==> config.mk <==
export PLATFORM = ihp-sg13g2
export DESIGN_NAME = pipelined_addsub
export DESIGN_NICKNAME = d
export VERILOG_FILES = /design/src/rtl/arith_pkg.sv /design/src/rtl/addsub_chunk.sv /design/src/rtl/pipelined_addsub.sv
export SDC_FILE = /design/constraint.sdc
export NUM_CORES = 1
export LEC_CHECK = 0
export BUFFER_PORTS_ARGS = -buffer_cell sg13g2_buf_4
export CORE_MARGIN = 25
export CORE_UTILIZATION = 55
export DETAILED_ROUTE_END_ITERATION = 7
export GPL_TIMING_DRIVEN = 0
export PLACE_DENSITY = 0.86
export SKIP_LAST_GASP = 1
export SYNTH_ARGS = -nofsm -noshare
export SYNTH_HDL_FRONTEND = slang
export SYNTH_SLANG_ARGS = --single-unit
==> constraint.sdc <==
create_clock -name clk -period 6.89 [get_ports clk]
set_clock_uncertainty 0.2 [all_clocks]
set_input_delay 0.689 -clock clk [delete_from_list [all_inputs] [get_ports clk]]
set_output_delay 0.689 -clock clk [all_outputs]
set_load 0.005 [all_outputs]
==> src/rtl/arith_pkg.sv <==
// arith_pkg: shared mode constants and pipeline sizing helpers for the add/sub unit
package arith_pkg;
    localparam logic ADD = 1'b0;
    localparam logic SUB = 1'b1;
    function automatic int nstages(input int width, input int chunk);
        return width / chunk;
    endfunction
    function automatic bit cfg_ok(input int width, input int chunk);
        return chunk >= 1 && chunk <= width && (width % chunk) == 0;
    endfunction
endpackage

==> src/rtl/addsub_chunk.sv <==
// addsub_chunk: combinational CHUNK-bit adder slice
//   a_i, b_i : slice operands (b already conditionally inverted)
//   c_i      : carry into the slice
//   s_o      : slice sum
//   c_o      : carry out of the slice MSB
//   cm_o     : carry into the slice MSB
module addsub_chunk #(
    parameter int CHUNK = 4
) (
    input  logic [CHUNK-1:0] a_i,
    input  logic [CHUNK-1:0] b_i,
    input  logic             c_i,
    output logic [CHUNK-1:0] s_o,
    output logic             c_o,
    output logic             cm_o
);
    assign {c_o, s_o} = {1'b0, a_i} + {1'b0, b_i} + {{CHUNK{1'b0}}, c_i};
    // sum bit = a ^ b ^ carry_in, so the carry into the MSB falls out of the sum
    assign cm_o = s_o[CHUNK-1] ^ a_i[CHUNK-1] ^ b_i[CHUNK-1];
endmodule

==> src/rtl/pipelined_addsub.sv <==
// pipelined_addsub: WIDTH-bit add/subtract, one CHUNK-bit slice per pipeline stage
//   in_valid/in_ready   : operand handshake (a, b, c_in, sub)
//   out_valid/out_ready : result handshake (sum, c_out, ovf)
//   latency NSTAGES cycles, one beat per cycle, whole pipe stalls on back-pressure
module pipelined_addsub
    import arith_pkg::*;
#(
    parameter int WIDTH = 16,
    parameter int CHUNK = 4
) (
    input  logic             clk,
    input  logic             rst,
    input  logic             in_valid,
    output logic             in_ready,
    input  logic [WIDTH-1:0] a,
    input  logic [WIDTH-1:0] b,
    input  logic             c_in,
    input  logic             sub,
    output logic             out_valid,
    input  logic             out_ready,
    output logic [WIDTH-1:0] sum,
    output logic             c_out,
    output logic             ovf
);
    localparam int NSTAGES = nstages(WIDTH, CHUNK);

    if (!cfg_ok(WIDTH, CHUNK)) begin : g_bad_cfg
        $error("pipelined_addsub: WIDTH must be a positive multiple of CHUNK");
    end

    logic             adv;
    logic             v_q [NSTAGES];
    logic [WIDTH-1:0] a_q [NSTAGES];
    logic [WIDTH-1:0] b_q [NSTAGES];
    logic [WIDTH-1:0] s_q [NSTAGES];
    logic             c_q [NSTAGES];
    logic             m_q [NSTAGES];

    assign adv      = !out_valid || out_ready;
    assign in_ready = adv;

    for (genvar k = 0; k < NSTAGES; k++) begin : g_st
        logic             v_d, c_prev, c_d, m_d;
        logic [WIDTH-1:0] a_d, b_d, s_prev, s_d;
        logic [CHUNK-1:0] sl;
        if (k == 0) begin : g_first
            assign v_d    = in_valid;
            assign a_d    = a;
            assign b_d    = (sub == SUB) ? ~b : b;
            assign c_prev = c_in ^ sub;
            assign s_prev = '0;
        end else begin : g_next
            assign v_d    = v_q[k-1];
            assign a_d    = a_q[k-1];
            assign b_d    = b_q[k-1];
            assign c_prev = c_q[k-1];
            assign s_prev = s_q[k-1];
        end
        addsub_chunk #(.CHUNK(CHUNK)) u_chunk (
            .a_i  (a_d[k*CHUNK +: CHUNK]),
            .b_i  (b_d[k*CHUNK +: CHUNK]),
            .c_i  (c_prev),
            .s_o  (sl),
            .c_o  (c_d),
            .cm_o (m_d)
        );
        always_comb begin
            s_d = s_prev;
            s_d[k*CHUNK +: CHUNK] = sl;
        end
        always_ff @(posedge clk or posedge rst) begin
            if (rst) begin
                v_q[k] <= 1'b0;
                a_q[k] <= '0;
                b_q[k] <= '0;
                s_q[k] <= '0;
                c_q[k] <= 1'b0;
                m_q[k] <= 1'b0;
            end else if (adv) begin
                v_q[k] <= v_d;
                a_q[k] <= a_d;
                b_q[k] <= b_d;
                s_q[k] <= s_d;
                c_q[k] <= c_d;
                m_q[k] <= m_d;
            end
        end
    end

    assign out_valid = v_q[NSTAGES-1];
    assign sum       = s_q[NSTAGES-1];
    assign c_out     = c_q[NSTAGES-1];
    // final slice MSB is bit WIDTH-1: carry in vs carry out gives signed overflow
    assign ovf       = c_q[NSTAGES-1] ^ m_q[NSTAGES-1];
endmodule
Yosys cells after proc, flatten, opt, wreduce, memory -nomap -nowiden
Cells that the tools add are included.
{"block": "totals", "out_inout_bits": 20, "in_bits": 38, "elab_cells": 35, "reg_bits": 145}
{"block": "op_classes", "muxes": 1, "n_addsub": 8, "n_reduce_logical": 2, "bitwise": 5}
{"op": "$add 4x4->5", "n": 4}
{"op": "$add 5x1->5", "n": 4}
{"op": "$mux 16", "n": 1}
{"op": "$not 16->16", "n": 1}
{"op": "$xor 1x1->1", "n": 4}
{"op": "$logic_not 1->1", "n": 1}
{"op": "$logic_or 1x1->1", "n": 1}

Logic depth before layout (Yosys ltp)
Gate-level depths: netlist of the first run.
{"block": "depth", "ltp_word": 4, "mapped_depth": 7, "depth_no_buf": 6}

Modules after synthesis
From an unflattened synthesis of the first run, not the netlist that was laid out.
{"block": "unflattened", "hier_cells": 315, "hier_area_um2": 8032.2}
{"mod": "pipelined_addsub", "instances": 1, "area_per_inst_um2": 7059.8, "seq_area_each_um2": 4751.9, "cells_per_inst": 227}
{"mod": "addsub_chunk", "instances": 4, "area_per_inst_um2": 243.1, "seq_area_each_um2": 0.0, "cells_per_inst": 22}

Worst setup path before layout of the first run
OpenSTA, ideal clock, no wires.
{"block": "synth_path", "path_kind": "input to output", "startpoint": "input out_ready", "endpoint": "output in_ready", "t_arrival_ns": 1.072, "setup_slack_ns": 4.929, "path_stages": 4, "required_ns": 6.001, "n_path_buf": 2, "cell_sequence": "nor2b_1 -> buf_2 -> inv_1 -> buf_1"}
{"block": "synth_via", "elab_chain_len": 1}
{"item": "start: declaration", "line": "pipelined_addsub.sv:20", "text": "input logic out_ready,"}
{"item": "$logic_or 1x1->1", "line": "pipelined_addsub.sv:39", "text": "assign adv = !out_valid || out_ready;"}
{"item": "end: declaration", "line": "pipelined_addsub.sv:14", "text": "output logic in_ready,"}
No other way between the ends.

Worst setup path after layout of the first run
Ends and elaborated chain as after synthesis.

==> metrics.yaml, run 1 <==
syn_nets: 429
synth-seq-area-share_pct: 58.5
min_period_over_period_pct: 33.2
p_leak_nw: 358
maxSlewViolCount: 0
synth_cell_type_count: 29
final_area_sq_mm: 0.00966
clock-root-buffer: "buf_4"
slowest_stage: "buf_1"
viasPerCell: 6.10
cts_buffer_depth: 2
yosysTopAreaCellShare_pct: 58.5
hold_violations: 0
path_class: "input pin to output port"
ys_ff_latch: 97
drive_gt1_share_pct: 16.9
end_kind: "output port"
whs_path_depth: 2
placed_area_sq_mm: 0.00919
ant_nets: 0
port-buffer-count: 55
tightest_slew_ns: 0.297
fmax_mhz: 437
die_x_um: 172
syn_to_final_growth_pct: 18.9
min_period_ns: 2.29
slowest_delay_ns: 0.18
grt_pass1_vias: 3309
worstPathMaxFanout: 8
rrSetupSlack_ns: 5.27
num_antenna_cells: 0
status: "finished with violations"
synth_top_area_cell: "dfrbpq_1"
drv_fanout: 1
grt_util_all_layers_pct: 7.17
nets: 539
worstSetupStartpointType: "input pin"
gp_congestion: 0.504
path_clk_slew_ns: 0.03
grt_max_degree: 17
slew_headroom_pct: 88.2
rsz0062_at_grt: "no"
crit_required_ns: 6.00
die-area_sq_mm: 0.0294
routed_wl_um: 15000
min_from: "sum[14]$_DFFE_PP0P_"
grt_pass1_wl_um: 23100
placementRows: 31
postCtsHoldBufs: 0
drtIter0Drc: 170
cts_htree_levels: 4
holdPathEnd: "sum[14]$_DFFE_PP0P_"
ios: 58
worstPathCellList: "buf_4 > nor2b_1 > buf_2 > inv_1 > buf_1 > buf_1 > buf_4"
rr_endpoint: "g_st[3].s_prev[9]$_DFFE_PP0P_"
placed_cells: 482
dr.pass1.iters: 4
cts_setup_buffers: 0
start_util_pct: 57.3
gr-total-overflow: 0
yosys_warnings: 1
antenna_found_initial: 0
synthesis.area_sq_mm: 0.00813
core-area_sq_mm: 0.0142
vdd_ir_drop_max_uv: 2860
nWellTaps: 0
arrival_ns: 1.40
p_per_area_mw_per_mm2: 214
post-route-util_pct: 68.2
setup_violations: 0
die_y_um: 172
cap_violations: 0
clock-sinks: 97
dpl_worst_slack_ns: 4.60
setup_tns_ns: 0
vias: 3134
min_path_type: "register to register"
clkLatencyLatePin_ns: 0.34
whs_ns: 0.0860
r2r_start: "out_valid$_DFFE_PP0P_"
cts-buffers-inserted: 17
failed_checks: "max-fanout violations"
route.detailed.drc: 0
post_cts_resized: 0
syn_inst: 391
cts_tree: "done"
rr_worst_depth: 8
instances_no_fill: 514
worst-path-buf-inv: 6
total_power_mw: 2.06
critical_path.top_delay_family: "buffers and inverters"
avgRoutedWirePerCell_um: 29.1
avgSynthCellArea_sq_um: 20.8
place_hpwl_um: 11800
synth_area_leaders: "dfrbpq_1 (58%), mux2_1 (13%), xnor2_1 (5.9%)"
num-fill-cells: 615
setup_slack_ns: 4.60
-- placed cells by master (no fill, tap or decap), types with 3 or more instances in the layout --
cell type and instances:
a21oi_1 13, nand4_1 3, nand2_1 39, a22oi_1 4, mux2_1 56, dfrbpq_1 97, o21ai_1 47, inv_1 26
buf_4 56, nor3_1 3, and2_1 8, nor2b_1 5, nor2_1 15, xor2_1 11, a21o_1 5, buf_2 9
or2_1 3, nand3_1 3, buf_1 45, xnor2_1 33, nand2b_1 5, buf_8 18
-- report_power, final --
part           switching, mW  total (mW)  internal [mW]
logic                  0.234       0.535          0.301
registers              0.107        1.20           1.10
clock network          0.142       0.325          0.182
total                  0.484        2.06           1.58
-- sequential cells by signal (all words and copies together), names as in the netlist --
| register | flops |
|---|---|
| g_st.b_d | 24 |
| g_st.v_d | 3 |
| c_out | 1 |
| g_st.c_prev | 3 |
| out_valid | 1 |
| m_q | 1 |
| g_st.a_d | 24 |
| g_st.s_prev | 24 |
| sum | 16 |
-- synthesized netlist by cell type --
cell and count:
a221oi_1 2, a21o_1 5, mux2_1 56, nor3_2 1, nor3_1 3, xor2_1 11, nor2b_1 5, a21oi_2 1
a22oi_1 4, nand3b_1 1, nand4_1 3, nand3_1 3, dfrbpq_1 97, nand2b_1 5, buf_1 9, and2_1 8
inv_1 11, nand2b_2 1, o21ai_1 47, nand2_1 39, a21oi_1 13, mux2_2 1, buf_8 2, or2_1 3
and3_1 2, buf_2 9, or3_1 1, xnor2_1 33, nor2_1 15
-- how the worst max path moves through the flow --
| stage | startpoint | endpoint | depth (start not counted) |
|---|---|---|---|
| 3_5_place_dp | out_ready | in_ready | 7 |
| 2_1_floorplan | rst | c_out$_DFFE_PP0P_ | 1 |
| 6_report | out_ready | in_ready | 7 |
| 4_1_cts | out_ready | in_ready | 7 |
| 5_1_grt | out_ready | in_ready | 7 |
| 3_3_place_gp | rst | sum[4]$_DFFE_PP0P_ | 2 |
-- final cells by class --
type	count	area [sq um]	area share, %
Buffer	20	194	2.01
Clock buffer	17	392	4.06
Clock inverter	15	81.6	0.845
Inverter	11	59.9	0.620
Multi-Input combinational cell	263	3120	32.3
Sequential cell	97	4750	49.2
Timing Repair Buffer	91	1060	11.0
-- cell families (layout without fill, tap and decap cells) --
family,count (synthesis),in the layout,synth area share [%]
mux,57,57,12.7
buf+inv,31,154,3.13
compound gates,72,72,8.55
flops,97,97,58.5
simple gates,90,90,9.24
xor+xnor,44,44,7.86
-- worst register-to-register path, delay by kind of cell (launching register included) --
| family | cells | stage delay [ns] |
|---|---|---|
| buffers and inverters | 5 | 0.80 |
| AND/OR/NAND/NOR | 2 | 0.25 |
| flip-flops | 1 | 0.19 |
| AO/OA/AOI/OAI | 1 | 0.05 |
-- routing by layer --
layer   global-route usage [%]  wire length (um)
Metal2                    18.4              7870
Metal3                    10.8              6250
Metal4                   0.371               821
Metal5                       0                10
Note: power is estimated with default switching activity, not from simulation.
==> run 2: changes to the inputs <==
ABC_AREA = 1   (was not set)
clock period = 2.3 ns   (was 6.89 ns; I/O delays follow)
==> metrics.yaml, run 2 <==
maxSlewViolCount: 0  # unchanged
min_period_over_period_pct: 83.4
hold_violations: 0  # unchanged
top_usage_layer: "Metal2"  # unchanged
cts_htree_levels: 4  # unchanged
routed_wl_um: 15700  # was 15000 um
vias: 3420  # was 3134
final_common_cell: "dfrbpq_1"  # unchanged
synthesis.area_sq_mm: 0.00783  # was 0.00813 sq mm
num-fill-cells: 596  # was 615
die-area_sq_mm: 0.0287  # was 0.0294 sq mm
gp_congestion: 0.502  # was 0.504
antenna_found_initial: 0  # unchanged
grt_util_all_layers_pct: 7.69  # was 7.17%
cts_setup_buffers: 0  # unchanged
nWellTaps: 0  # unchanged
place_hpwl_um: 12000  # was 11800 um
num_antenna_cells: 0  # unchanged
critical_path.top_delay_family: "buffers and inverters"  # unchanged
gr-total-overflow: 0  # unchanged
drtIter0Drc: 153  # was 170
tightest_slew_ns: 0.283  # was 0.297 ns
nets: 601  # was 539
grt_pass1_wl_um: 24700  # was 23100 um
path_clk_slew_ns: 0.04  # was 0.03 ns
end_kind: "output port"  # unchanged
clock-sinks: 97  # unchanged
syn_to_final_growth_pct: 25.9  # was 18.9%
cts-buffers-inserted: 17  # unchanged
synth_flop_cell: "dfrbpq_1"  # unchanged
worstPathCellList: "nor2b_1 > buf_2 > buf_1 > inv_1 > buf_1 > buf_1 > buf_4"  # was buf_4 > nor2b_1 > buf_2 > inv_1 > buf_1 > buf_1 > buf_4
rsz0062_at_grt: "no"  # unchanged
synth-seq-area-share_pct: 60.7  # was 58.5%
viasPerCell: 5.94  # was 6.10
fmax_mhz: 521
synth_area_leaders: "dfrbpq_1 (61%), o21ai_1 (6.1%), nand2_1 (6.0%)"  # was dfrbpq_1 (58%), mux2_1 (13%), xnor2_1 (5.9%)
avgRoutedWirePerCell_um: 27.2  # was 29.1 um
start_util_pct: 56.4  # was 57.3%
total_power_mw: 6.16  # was 2.06 mW
arrival_ns: 1.49  # was 1.40 ns
p_leak_nw: 333  # was 358 nW
die_y_um: 169  # was 172 um
slew_headroom_pct: 88.7  # was 88.2%
p_per_area_mw_per_mm2: 625  # was 214 mW/mm^2
yosysMostFrequentCell: "dfrbpq_1"  # unchanged
synth_common_cells: "dfrbpq_1 (97), nand2_1 (65), o21ai_1 (53), inv_1 (44), nor2_1 (28)"  # was dfrbpq_1 (97), mux2_1 (56), o21ai_1 (47), nand2_1 (39), xnor2_1 (33)
drive_gt1_share_pct: 14.2  # was 16.9%
clock-root-buffer: "buf_4"  # unchanged
grt_pass1_vias: 3612  # was 3309
yosysTopAreaCellShare_pct: 60.7  # was 58.5%
drv_fanout: 1  # unchanged
route.detailed.drc: 0  # unchanged
core-area_sq_mm: 0.0139  # was 0.0142 sq mm
ant_nets: 0  # unchanged
worst-path-buf-inv: 6  # unchanged
rrSetupSlack_ns: 0.55  # was 5.27 ns
port-buffer-count: 56  # was 55
dr.pass1.iters: 4  # unchanged
min_path_type: "input pin to register"  # was register to register
synth_cell_type_count: 23  # was 29
die_x_um: 169  # was 172 um
cts_buffer_depth: 2  # unchanged
slowest_stage: "buf_1"  # unchanged
setup_tns_ns: 0  # unchanged
min_period_ns: 1.92
ios: 58  # unchanged
cpMostUsedCell: "buf_1"
cap_violations: 0  # unchanged
failed_checks: "max-fanout violations"  # unchanged
metal2_usage_pct: 20.3  # was 18.4%
grt_use_metal4_pct: 0.142  # was 0.371%
clkLatencyLatePin_ns: 0.34  # about the same
whs_ns: 0.0183  # was 0.0860 ns
synth_top_area_cell: "dfrbpq_1"  # unchanged
cts_tree: "done"  # unchanged
grt_max_degree: 17  # unchanged
syn_inst: 422  # was 391
worstPathMaxFanout: 8  # unchanged
path_class: "register to output port"  # was input pin to output port
setup_violations: 0  # unchanged
layout_common_cells: "dfrbpq_1 (97), nand2_1 (65), inv_1 (58), buf_4 (58), buf_1 (54)"  # was dfrbpq_1 (97), mux2_1 (56), buf_4 (56)
crit_required_ns: 1.87  # was 6.00 ns
yosys_warnings: 1  # unchanged
slowest_delay_ns: 0.22  # was 0.18 ns
vdd_ir_drop_max_uv: 9120  # was 2860 uV
placementRows: 31  # unchanged
grtUsagemetal3_pct: 11.4  # was 10.8%
avgSynthCellArea_sq_um: 18.6  # was 20.8 sq um
syn_nets: 460  # was 429
ys_ff_latch: 97  # unchanged
status: "finished with violations"  # unchanged
worstSetupStartpointType: "register"  # was input pin
==> run 2: cell count changes in the layout (fill, tap and decap cells not counted), moves of 9 or more <==
cell / delta
mux2_1: -34
inv_1: +32
dlygate4sd3_1: +29
nand2_1: +26
a21oi_1: +14
nor2_1: +13
xnor2_1: -11
buf_1: +9
==> run 2: routing by layer <==
metal	vias to the layer above	routed length, um
Metal5	-	0
Metal4	0	613
Metal3	99	6590
Metal2	1579	8450
Metal1	1742	-
==> run 2: cell families (layout without fill, tap and decap cells) <==
group | count (synthesis) | after routing | synth area share [%]
muxes | 22 | 22 | 5.10
AOI/OAI and AO/OA | 86 | 86 | 10.2
and+or+nand+nor | 116 | 116 | 11.7
buffers and inverters | 64 | 218 | 5.52
DFF | 97 | 97 | 60.7
xor gates and xnor gates | 37 | 37 | 6.86
==> run 2: worst paths after layout <==
path,startpoint,to,cells past startpoint
min,c_in,g_st[1].s_prev[0]$_DFFE_PP0P_,4
max,out_valid$_DFFE_PP0P_,in_ready,7
max in group asynchronous,rst,g_st[1].a_d[12]$_DFFE_PP0P_,5
max reg2reg,out_valid$_DFFE_PP0P_,g_st[3].s_prev[0]$_DFFE_PP0P_,9
min reg2reg,g_st[3].v_d$_DFFE_PP0P_,out_valid$_DFFE_PP0P_,1
min in group asynchronous,rst,sum[8]$_DFFE_PP0P_,4
==> run 2: area by class of cell <==
type,instances,area [sq um],share of cell area (%)
multi-input cells,261,2650,26.8
repair buffers,122,1550,15.8
clock buffers,17,392,3.97
inverters,44,241,2.45
plain buffers,20,192,1.95
flip-flops and latches,97,4750,48.2
clock inverters,15,81.6,0.828
==> run 2: repair_timing <==
item,CTS,global route
gates resized for setup,0,0
endpoints found under the setup margin,0,0
endpoints found under the hold margin,26,0
hold buffers,29,0
==> run 2: worst min-delay path, delay by kind of cell <==
kind / cells / cell delay (ns)
compound gates: 1 / 0.05
xor+xnor: 2 / 0.19
buf+inv: 1 / 0.06
==> run 2: per-stage QoR <==
step                util [%]  cells  cell area, sq um  setup slack, ns
floorplan                  -    422              7830            0.814
global placement        62.2    478              8640            0.464
detailed placement      64.2    515              8910            0.504
CTS                     71.0    576              9860            0.370
global route            71.0    576              9860            0.245
finish                  71.0    576              9860            0.382
==> run 2: where the power goes <==
| group | internal, mW | total, mW | switching (mW) |
|---|---|---|---|
| sequential | 3.30 | 3.57 | 0.270 |
| clock | 0.545 | 0.967 | 0.422 |
| combinational | 0.792 | 1.63 | 0.834 |
| total | 4.64 | 6.16 | 1.53 |
==> run 3: changes to the inputs <==
clock period = 1.8 ns   (was 2.3 ns; I/O delays follow)
==> metrics.yaml, run 3 (synthesis results as in run 2) <==
status: "finished with violations"  # unchanged
failed_checks: "max-fanout violations"  # unchanged
viasPerCell: 5.98  # was 5.94
ant_nets: 0  # unchanged
path_clk_slew_ns: 0.04  # about the same
num_antenna_cells: 0  # unchanged
nWellTaps: 0  # unchanged
nets: 606  # was 601
p_per_area_mw_per_mm2: 793  # was 625 mW/mm^2
metal2_usage_pct: 20.6  # was 20.3%
dr.pass1.iters: 4  # unchanged
min_path_type: "input pin to register"  # unchanged
vdd_ir_drop_max_uv: 11600  # was 9120 uV
grtUsagemetal3_pct: 11.4  # about the same
drive_gt1_share_pct: 14.6  # was 14.2%
gp_congestion: 0.502  # unchanged
start_util_pct: 56.4  # unchanged
drv_fanout: 1  # unchanged
routed_wl_um: 15800  # was 15700 um
placed_area_sq_mm: 0.00891  # unchanged
cap_violations: 0  # unchanged
placementRows: 31  # unchanged
route.detailed.drc: 0  # unchanged
cts_htree_levels: 4  # unchanged
min_period_over_period_pct: 93.4
crit_start: "out_valid$_DFFE_PP0P_"  # unchanged
instances_no_fill: 581  # was 576
syn_to_final_growth_pct: 27.0  # was 25.9%
worstSetupStartpointType: "register"  # unchanged
slew_headroom_pct: 89.0  # was 88.7%
grt_pass1_wl_um: 25000  # was 24700 um
worstPathMaxFanout: 8  # unchanged
tightest_slew_ns: 0.275  # was 0.283 ns
cts_buffer_depth: 2  # unchanged
final_area_sq_mm: 0.00995  # was 0.00986 sq mm
maxSlewViolCount: 0  # unchanged
ios: 58  # unchanged
worstPathCellList: "nor2b_1 > buf_2 > buf_2 > inv_1 > buf_2 > buf_2 > buf_4"  # was nor2b_1 > buf_2 > buf_1 > inv_1 > buf_1 > buf_1 > buf_4
min_period_ns: 1.68
clkLatencyLatePin_ns: 0.34  # about the same
num-fill-cells: 593  # was 596
end_kind: "output port"  # unchanged
gr-total-overflow: 0  # unchanged
r2r_start: "out_valid$_DFFE_PP0P_"  # unchanged
antenna_found_initial: 0  # unchanged
placed_cells: 515  # unchanged
place_hpwl_um: 12000  # unchanged
min_from: "a[1]"  # was c_in
path_class: "register to output port"  # unchanged
layout_common_cells: "dfrbpq_1 (97), nand2_1 (65), inv_1 (58), buf_4 (58), o21ai_1 (53)"  # was dfrbpq_1 (97), nand2_1 (65), inv_1 (58), buf_4 (58), buf_1 (54)
rsz0062_at_grt: "no"  # unchanged
setup_violations: 0  # unchanged
avgRoutedWirePerCell_um: 27.1  # was 27.2 um
port-buffer-count: 56  # unchanged
core-area_sq_mm: 0.0139  # unchanged
grt_max_degree: 17  # unchanged
arrival_ns: 1.30  # was 1.49 ns
grt_use_metal4_pct: 0.142  # unchanged
die_y_um: 169  # unchanged
slowest_stage: "dfrbpq_1"  # was buf_1
post-route-util_pct: 71.6  # was 71.0%
clock-root-buffer: "buf_4"  # unchanged
hold_violations: 0  # unchanged
die-area_sq_mm: 0.0287  # unchanged
top_usage_layer: "Metal2"  # unchanged
grt_pass1_vias: 3643  # was 3612
slowest_delay_ns: 0.19  # was 0.22 ns
p_leak_nw: 328  # was 333 nW
fmax_mhz: 595
cts-buffers-inserted: 17  # unchanged
cpMostUsedCell: "buf_2"  # was buf_1
clock-sinks: 97  # unchanged
die_x_um: 169  # unchanged
drtIter0Drc: 173  # was 153
grt_util_all_layers_pct: 7.77  # was 7.69%
final_common_cell: "dfrbpq_1"  # unchanged
setup_tns_ns: 0  # unchanged
crit_required_ns: 1.42  # was 1.87 ns
vias: 3476  # was 3420
dpl_worst_slack_ns: 0.0539  # was 0.504 ns
setup_slack_ns: 0.118  # was 0.382 ns
cts_tree: "done"  # unchanged
==> run 3: cell types whose count changed in the layout (fill, tap and decap cells not counted) <==
cell           before  now
dlygate4sd3_1      29   34
buf_1              54   51
buf_2               1    4
==> run 3: final cells by class <==
class | instances | area [sq um] | share of cell area, %
sequential | 97 | 4750 | 47.8
buffer | 20 | 194 | 1.95
timing repair buffer | 127 | 1640 | 16.5
inverter | 44 | 241 | 2.43
clock inverter | 15 | 81.6 | 0.821
multi-input combinational | 261 | 2650 | 26.6
clock buffer | 17 | 392 | 3.94
==> run 3: path summary, 6_finish.rpt <==
check / endpoint / slack [ns] / cells past startpoint
min reg2reg: out_valid$_DFFE_PP0P_ / 0.08 / 1
max in group asynchronous: g_st[1].a_d[12]$_DFFE_PP0P_ / 0.83 / 5
max: in_ready / 0.12 / 7
max reg2reg: g_st[3].s_prev[0]$_DFFE_PP0P_ / 0.12 / 9
min: g_st[1].s_prev[1]$_DFFE_PP0P_ / 0.02 / 4
min in group asynchronous: sum[5]$_DFFE_PP0P_ / 0.13 / 4
==> run 3: routing by layer <==
layer / vias to the layer above / routed length, um
Metal5: - / 38
Metal4: 3 / 685
Metal3: 113 / 6540
Metal2: 1610 / 8510
Metal1: 1750 / -
==> run 3: worst max-delay path, delay by kind of cell, from the launching register on <==
kind / cells / cell delay, ns
AND/OR/NAND/NOR: 1 / 0.10
buffers and inverters: 6 / 0.67
flip-flops: 1 / 0.19
==> run 3: through the flow <==
| step | total power [mW] | hold slack, ns |
|---|---|---|
| after global routing | 8.28 | 0.00325 |
| after floorplan | 5.75 | 0.0630 |
| final | 7.89 | 0.0165 |
| after global placement | 6.39 | 0.0748 |
| after CTS | 7.91 | 0.00106 |
| after detailed placement | 6.60 | 0.0794 |
==> run 3: where the power goes <==
group | switching, mW | internal [mW]
Clock | 0.537 | 0.696
Combinational | 1.07 | 1.02
Sequential | 0.344 | 4.22
==> run 3: repair_timing <==
action / 4_1_cts / 5_1_grt
endpoints found under the setup margin: 1 / 1
cloned: 0 / 0
endpoints found under the hold margin: 28 / 0
hold buffers: 34 / 0
setup buffers: 0 / 0
resized for setup: 2 / 1
